--- src/rtl/mac_pkg.sv ---
// ---------------------------------------------------------------------------
// mac_pkg
// Shared types and constants for the MAC transmit path.
//   arb_state_t : frame arbiter FSM states (IDLE -> XFER -> GAP -> IDLE)
//   MAC_DATA_W  : byte-stream width of the MAC TX interface
//   wrap_inc    : index increment that wraps to 0 at n
// ---------------------------------------------------------------------------
package mac_pkg;

    typedef enum logic [1:0] {
        ARB_IDLE,
        ARB_XFER,
        ARB_GAP
    } arb_state_t;

    localparam int MAC_DATA_W = 8;

    function automatic int wrap_inc(input int idx, input int n);
        return ((idx + 1) >= n) ? 0 : (idx + 1);
    endfunction

endpackage

--- src/rtl/mac_rr_pick.sv ---
// ---------------------------------------------------------------------------
// mac_rr_pick
// Combinational round-robin selector: returns the first asserted request at
// or after ptr, wrapping modulo NUM_SRC. With ptr tied to 0 it degenerates
// to a fixed lowest-index-wins priority encoder.
// Ports:
//   req   in  NUM_SRC  request vector
//   ptr   in  SRC_W    starting index for the search (must be < NUM_SRC)
//   found out 1        at least one request is asserted
//   idx   out SRC_W    index of the selected request (0 when found=0)
// ---------------------------------------------------------------------------
module mac_rr_pick #(
    parameter int NUM_SRC = 3,
    parameter int SRC_W   = $clog2(NUM_SRC)
) (
    input  logic [NUM_SRC-1:0] req,
    input  logic [SRC_W-1:0]   ptr,
    output logic               found,
    output logic [SRC_W-1:0]   idx
);

    int cand;

    always_comb begin
        found = 1'b0;
        idx   = '0;
        cand  = 0;
        for (int k = 0; k < NUM_SRC; k++) begin
            cand = int'(ptr) + k;
            if (cand >= NUM_SRC) begin
                cand = cand - NUM_SRC;
            end
            if (!found && req[cand]) begin
                found = 1'b1;
                idx   = SRC_W'(cand);
            end
        end
    end

endmodule

--- src/rtl/mac_tx_arbiter.sv ---
// ---------------------------------------------------------------------------
// mac_tx_arbiter
// Frame-level arbiter between NUM_SRC AXI-Stream byte sources and the single
// MAC TX stream. One source is granted per frame and the grant is held until
// that source's tlast handshake, so frames never interleave. Every frame is
// followed by one idle GAP cycle in which the downstream FSM rearms.
//
// Build option:
//   MAC_TX_ARB_STRICT_PRIO_EN  defined   -> lowest requesting index wins
//                              undefined -> round robin (default)
//
// Ports:
//   logic_clk      in   1               clock
//   logic_rst_n    in   1               asynchronous active-low reset
//   s_tdata        in   NUM_SRC*DATA_W  source i at [DATA_W*i +: DATA_W]
//   s_tvalid       in   NUM_SRC         per-source valid (also the request)
//   s_tready       out  NUM_SRC         per-source ready (granted source only)
//   s_tlast        in   NUM_SRC         per-source end of frame
//   mac_tdata_out  out  DATA_W          muxed byte to the MAC
//   mac_tvalid_out out  1               muxed valid
//   mac_tready_in  in   1               MAC ready
//   mac_tlast_out  out  1               muxed end of frame
//   grant_id       out  SRC_W           granted source, meaningful while busy
//   busy           out  1               frame in progress (XFER or GAP)
// ---------------------------------------------------------------------------
module mac_tx_arbiter
    import mac_pkg::*;
#(
    parameter  int NUM_SRC = 3,
    parameter  int DATA_W  = MAC_DATA_W,
    localparam int SRC_W   = $clog2(NUM_SRC)
) (
    input  logic                      logic_clk,
    input  logic                      logic_rst_n,
    input  logic [NUM_SRC*DATA_W-1:0] s_tdata,
    input  logic [NUM_SRC-1:0]        s_tvalid,
    output logic [NUM_SRC-1:0]        s_tready,
    input  logic [NUM_SRC-1:0]        s_tlast,
    output logic [DATA_W-1:0]         mac_tdata_out,
    output logic                      mac_tvalid_out,
    input  logic                      mac_tready_in,
    output logic                      mac_tlast_out,
    output logic [SRC_W-1:0]          grant_id,
    output logic                      busy
);

    arb_state_t         state_q, state_d;
    logic [SRC_W-1:0]   grant_q, grant_d;
    logic [SRC_W-1:0]   pick_ptr;
    logic               pick_found;
    logic [SRC_W-1:0]   pick_idx;
    logic [DATA_W-1:0]  sel_data;
    logic               sel_valid;
    logic               sel_last;
    logic               xfer_end;

    // Granted source's stream, selected from the registered grant only.
    assign sel_data  = s_tdata[DATA_W*grant_q +: DATA_W];
    assign sel_valid = s_tvalid[grant_q];
    assign sel_last  = s_tlast[grant_q];

    // Final handshake of the current frame.
    assign xfer_end  = (state_q == ARB_XFER) && sel_valid && mac_tready_in && sel_last;

`ifdef MAC_TX_ARB_STRICT_PRIO_EN
    // Fixed priority: the search always starts at source 0.
    assign pick_ptr = '0;
`else
    logic [SRC_W-1:0] rr_ptr_q, rr_ptr_d;

    // The source just served becomes the lowest priority for the next frame.
    always_comb begin
        rr_ptr_d = rr_ptr_q;
        if (xfer_end) begin
            rr_ptr_d = SRC_W'(wrap_inc(int'(grant_q), NUM_SRC));
        end
    end

    always_ff @(posedge logic_clk or negedge logic_rst_n) begin
        if (!logic_rst_n) begin
            rr_ptr_q <= '0;
        end else begin
            rr_ptr_q <= rr_ptr_d;
        end
    end

    assign pick_ptr = rr_ptr_q;
`endif

    mac_rr_pick #(
        .NUM_SRC (NUM_SRC),
        .SRC_W   (SRC_W)
    ) u_pick (
        .req   (s_tvalid),
        .ptr   (pick_ptr),
        .found (pick_found),
        .idx   (pick_idx)
    );

    always_ff @(posedge logic_clk or negedge logic_rst_n) begin
        if (!logic_rst_n) begin
            state_q <= ARB_IDLE;
            grant_q <= '0;
        end else begin
            state_q <= state_d;
            grant_q <= grant_d;
        end
    end

    always_comb begin
        state_d        = state_q;
        grant_d        = grant_q;
        s_tready       = '0;
        mac_tdata_out  = '0;
        mac_tvalid_out = 1'b0;
        mac_tlast_out  = 1'b0;

        unique case (state_q)
            ARB_IDLE: begin
                if (pick_found) begin
                    grant_d = pick_idx;
                    state_d = ARB_XFER;
                end
            end
            ARB_XFER: begin
                // No preemption: a stalled granted source keeps the grant.
                mac_tdata_out     = sel_data;
                mac_tvalid_out    = sel_valid;
                mac_tlast_out     = sel_last;
                s_tready[grant_q] = mac_tready_in;
                if (xfer_end) begin
                    state_d = ARB_GAP;
                end
            end
            ARB_GAP: begin
                state_d = ARB_IDLE;
            end
            default: begin
                state_d = ARB_IDLE;
            end
        endcase
    end

    assign grant_id = grant_q;
    assign busy     = (state_q != ARB_IDLE);

endmodule

--- config.mk ---
export PLATFORM = ihp-sg13g2
export DESIGN_NAME = mac_tx_arbiter
export DESIGN_NICKNAME = d
export VERILOG_FILES = /design/src/rtl/mac_pkg.sv /design/src/rtl/mac_rr_pick.sv /design/src/rtl/mac_tx_arbiter.sv
export SDC_FILE = /design/constraint.sdc
export NUM_CORES = 1
export LEC_CHECK = 0
export ABC_AREA = 1
export BUFFER_PORTS_ARGS = -buffer_cell sg13g2_buf_2
export CELL_PAD_IN_SITES_DETAIL_PLACEMENT = 0
export CELL_PAD_IN_SITES_GLOBAL_PLACEMENT = 1
export CORE_AREA = 18 18 81 84
export DETAILED_ROUTE_END_ITERATION = 10
export DIE_AREA = 0 0 99 102
export PLACE_DENSITY_LB_ADDON = 0.1
export REMOVE_ABC_BUFFERS = 1
export SYNTH_ARGS = -nofsm -noshare
export SYNTH_HDL_FRONTEND = slang
export SYNTH_HIERARCHICAL = 1
export SYNTH_SLANG_ARGS = --single-unit
--- constraint.sdc ---
create_clock -name logic_clk -period 2.15 [get_ports logic_clk]
set_input_delay 0.215 -clock logic_clk [delete_from_list [all_inputs] [get_ports logic_clk]]
set_output_delay 0.215 -clock logic_clk [all_outputs]
set_load 0.005 [all_outputs]
==> flow_summary.ini, run 1 <==
[sta]
period_needed_ns = 1.39
fin_setup_tns_ns = 0
fin_crit_sh_pct = 64.5
maxSlewHeadroom_pct = 88.6
slew_violations = 0
drv_fanout = 0
finalSetupViolCount = 0
hold_viol = 0
rsz0062_at_grt = false
max_freq_ghz = 0.721
skew_ns = 0.000470
worst_pin_slew_ns = 0.285

[floorplanning]
die_h_um = 102
placeableCoreArea_mm2 = 0.00401
dieArea_mm2 = 0.0101
num_io_pins = 49
fp.dieW_um = 99
initial_core_util_pct = 28.6
taps = 0
rows = 17

[run]
max-cap-violations = 0

[grt]
grt_pass1_wl_um = 5580
track_usage_pct = 5.10
grt_max_degree = 9
grt_overflow = 0
first_global_vias = 822
antenna_found_initial = 0

[critical_path]
criticalPathCategory = reg -> out
crit_start = grant_id[1]
worst_setup_path_end_kind = output port
r2r_start = grant_id[1]
worstReg2RegEnd = state_q[0]
slowest_stage = nor2_1
cp_cell_sequence = nor2_1, buf_1, nand2_1, nand2_1, nor2b_1, nor2_1, buf_2
cp-start-kind = flop
r2r_setup_slack_ns = 0.88
r2r_cells = 7
max_stage_delay_ns = 0.24
worstPathMaxFanout = 7
critical_path_arrival_ns = 1.17
required_ns = 1.93

[logic_synthesis]
yosysWarnings = 4
synth_top_area_share_pct = 25.6
synth_area_leader_cell = dfrbpq_1
ys.flop_type = dfrbpq_1
synth_area_leaders = dfrbpq_1, nand2_1, nand3_1
yosysMostFrequentCell = nand2_1
avgSynthCellArea_um2 = 10.4
yosysUniqueCellTypes = 18
syn_area_mm2 = 0.00115
ys_seq_area_share_pct = 25.6
ys_ff_latch = 6
syn_inst = 110
synth_common_cells = nand2_1, inv_1, nand3_1

[clock_tree]
cts_tree = done
cts_buffer_depth = 2
cts_sinks = 6
clk_pin_slew_ns = 0.04
clk_latency_ns = 0.14
postCtsHoldBufs = 0
ctsResizeCount = 0
htreeDepth = 1
numCtsBuffers = 3
cts_setup_buffers = 0
root_buffer = buf_2

[place]
dp_cells = 159
dpl.hpwl_um = 3070
place.gp.congestion = 0.530
port_buffers = 48

[run_status]
status = finished, final reports clean

[routing]
vias = 820
drtIter0Drc = 29
dr.pass1.iters = 4
drtAntennaViolNets = 0
viasPerCell = 5.06
wirelength_um = 3550
wl_per_cell_um = 21.9
drc_errors = 0

[finish]
layout.nets = 197
area_growth_pct = 41.0
drive_above_1_share_pct = 35.8
diodes = 0
instances_no_fill = 162

[hold_path]
hp-class = in -> async

[power]
ir_drop_uv = 2870
leakagePower_uw = 0.154
power_density_mw_per_mm2 = 502
[worst max-delay path, delay by kind of cell, from the launching register on]
family                 cells  cell delay [ns]
AND/OR/NAND/NOR            5             0.50
flip-flops                 1             0.22
buffers and inverters      2             0.31
[where the power goes]
group          internal [uW]  switching [uW]  total [uW]
Clock                   27.3            22.8        50.2
Sequential               214            31.1         245
Combinational            222             294         516
Total                    463             348         811
[layer usage]
metal	wire length, um	vias to the layer above	GRT usage (%)	share of wire, %
Metal1	-	466	-	-
Metal2	1980	332	13.6	56
Metal5	0	-	0	0
Metal3	1430	22	7.13	40
Metal4	141	0	0.329	4.0
[state kept, by name (all words and copies together) (netlist names)]
name and flops:
grant_id 2, pick_ptr 2, state_q 2
[layout by cell type, fill, tap and decap left out, drive strengths merged]
cell type  instances
and2               1
inv               15
nand2             34
dfrbpq             6
nand2b             1
xnor2              1
a21oi              9
nand4              1
nor2b              6
a221oi             1
nand3             12
buf               55
a22oi              7
nor2              13
[cells by family (layout without fill, tap and decap cells)]
logic type	after synthesis	count (layout)	share of synthesized area [%]
AOI/OAI and AO/OA	17	17	15.0
and+or+nand+nor	68	68	48.1
xor gates and xnor gates	1	1	1.27
buffers and inverters	18	70	9.97
DFF	6	6	25.6
[area by class of cell]
cell class              instances  area (um2)
inverters                      15        92.5
fillers                       284        2390
repair buffers                 52         464
multi-input cells              86         738
flip-flops and latches          6         294
clock buffers                   3        27.2
[worst max path at each step]
stage	to	cells after the start
floorplan	state_q[0]	7
global placement	state_q[0]	7
detailed placement	state_q[0]	7
CTS	mac_tvalid_out	7
global route	mac_tvalid_out	7
finish	mac_tvalid_out	7
[metrics by stage]
step                util (%)  setup slack (ns)  hold slack (ns)  cell area, um2  power (uW)
floorplan                  -              1.14            0.295            1120         536
global placement        39.6             0.859            0.328            1590         766
detailed placement      39.6             0.879            0.333            1590         771
CTS                     40.3             0.744            0.294            1620         823
global route            40.3             0.610            0.288            1620         900
finish                  40.3             0.763            0.295            1620         811
No activity file was read; power rests on OpenSTA's default activity.
==> run 2, diff against run 1 <==
--- a/config.mk
+++ b/config.mk
@@ -9,9 +9,8 @@
 export BUFFER_PORTS_ARGS = -buffer_cell sg13g2_buf_2
 export CELL_PAD_IN_SITES_DETAIL_PLACEMENT = 0
 export CELL_PAD_IN_SITES_GLOBAL_PLACEMENT = 1
-export CORE_AREA = 18 18 81 84
+export CORE_UTILIZATION = 26
 export DETAILED_ROUTE_END_ITERATION = 10
-export DIE_AREA = 0 0 99 102
 export PLACE_DENSITY_LB_ADDON = 0.1
 export REMOVE_ABC_BUFFERS = 1
 export SYNTH_ARGS = -nofsm -noshare
==> constraint.sdc (replaced) <==
create_clock -name logic_clk -period 1.25 [get_ports logic_clk]
set_input_delay 0.125 -clock logic_clk [delete_from_list [all_inputs] [get_ports logic_clk]]
set_output_delay 0.125 -clock logic_clk [all_outputs]
set_load 0.005 [all_outputs]
==> flow_summary.ini, run 2 (synthesis gave the netlist of run 1 again) <==
[run_status]
status = finished, final reports clean

[finish]
diodes = 0
regArea_um2 = 299
area_growth_pct = 47.3
n_fill_cell = 294
layout_common_cells = buf_2, nand2_1, inv_1, nand3_1, buf_1
layout.nets = 205
utilization_pct = 40.0
layout_commonest_cell = buf_2
drive_above_1_share_pct = 37.6
multi_input_area_um2 = 746

[floorplanning]
placeableCoreArea_mm2 = 0.00423
fp.dieW_um = 101
taps = 0
dieArea_mm2 = 0.0103
initial_core_util_pct = 27.1
die_h_um = 101
rows = 17
num_io_pins = 49

[sta]
setup_ws_ns = 0.133
max_freq_ghz = 0.896
drv_fanout = 0
rsz0062_at_grt = false
period_needed_ns = 1.12
hold_viol = 0
skew_ns = 0.00151
slew_violations = 0
fin_crit_sh_pct = 89.3
hold_slack_ns = 0.208
maxSlewHeadroom_pct = 92.8
finalSetupViolCount = 0
fin_setup_tns_ns = 0
worst_pin_slew_ns = 0.180

[routing]
drt-metal2-wl_um = 1920
vias = 836
wl_metal4_um = 8
dr.pass1.iters = 4
viasPerCell = 4.92
drc_errors = 0
wl_per_cell_um = 21.0
wirelength_um = 3570
drtAntennaViolNets = 0
drtIter0Drc = 25
wl_metal3_um = 1640

[place]
place_ws_ns = 0.0615
port_buffers = 48
place.gp.congestion = 0.567
dpl.hpwl_um = 3110

[grt]
grt_pass1_wl_um = 5690
antenna_found_initial = 0
track_usage_pct = 4.92
first_global_vias = 911
grt_overflow = 0
grt_max_degree = 9

[run]
max-cap-violations = 0

[critical_path]
crit_buf_inv = 5
cp-start-kind = flop
critical_path_arrival_ns = 1.13
worstPathMaxFanout = 4
criticalPathCategory = reg -> reg
worst_setup_path_end_kind = flop
max_stage_delay_ns = 0.22
required_ns = 1.27
cp_cell_sequence = xnor2_1, buf_1, buf_1, buf_1, buf_1, buf_1, nand3_1, nand2_1, nor2_1, a21oi_1
cp_top_family = buffers and inverters
slowest_stage = dfrbpq_2
crit_top_cell = buf_1

[clock_tree]
cts_tree = done
numCtsBuffers = 3
htreeDepth = 1
cts_buffer_depth = 2
clk_latency_ns = 0.14
clk_pin_slew_ns = 0.04
cts_sinks = 6
root_buffer = buf_2

[power]
ir_drop_uv = 5110
leakagePower_uw = 0.164
power_density_mw_per_mm2 = 881

[hold_path]
hp-class = in -> async
run 2: cell count changes in the layout (fill, tap and decap cells not counted):
| cell | delta |
|---|---|
| nor2_1 | -2 |
| buf_2 | +1 |
| buf_1 | +7 |
| nor2_2 | +2 |
| dfrbpq_2 | +3 |
| dfrbpq_1 | -3 |
run 2: report_power, final:
group          internal [uW]  switching [uW]  total (uW)
logic                    439             525         964
registers                376            61.9         438
clock network           47.0            40.2        87.3
total                    861             627        1490
run 2: path summary, 6_finish.rpt:
path / cells past startpoint / start / to / slack [ns]
setup / recovery: 10 / pick_ptr[0] / grant_id[1] / 0.13
hold / removal: 1 / logic_rst_n / pick_ptr[0] / 0.21
setup reg to reg: 10 / pick_ptr[0] / grant_id[1] / 0.13
hold reg to reg: 2 / pick_ptr[1] / pick_ptr[1] / 0.33
max in group asynchronous: 1 / logic_rst_n / grant_id[1] / 1.02
min in group logic_clk: 4 / mac_tready_in / state_q[1] / 0.28
run 2: routing by layer:
layer / up-vias / share of wire [%] / global-route usage [%]
Metal1: 479 / - / -
Metal2: 353 / 54 / 12.9
Metal3: 4 / 46 / 7.54
Metal4: 0 / 0.22 / 0
Metal5: - / 0 / 0
run 2: area by class of cell:
class / count / share of cell area, %
clock buffers: 3 / 1.61
inverters: 15 / 5.48
multi-input cells: 86 / 44.1
flip-flops and latches: 6 / 17.7
repair buffers: 60 / 31.0
run 2: timing repair:
item / in CTS / in global routing
setup buffers: 0 / 6
hold buffers: 0 / 0
endpoints found under the setup margin: 0 / 9
gates resized for setup: 0 / 6
run 2: worst register-to-register path, stage by stage (launching register included):
cell,delay [ns]
dfrbpq_2,0.22
xnor2_1,0.18
buf_1,0.12
buf_1,0.07
buf_1,0.06
buf_1,0.06
buf_1,0.06
nand3_1,0.07
nand2_1,0.05
nor2_1,0.04
a21oi_1,0.06
run 2: stage by stage:
step | cells | total power [uW] | area (um2)
after detailed placement | 161 | 1330 | 1600
after CTS | 164 | 1420 | 1630
after global placement | 161 | 1320 | 1600
after global routing | 170 | 1650 | 1690
final | 170 | 1490 | 1690
after floorplan | 107 | 923 | 1120
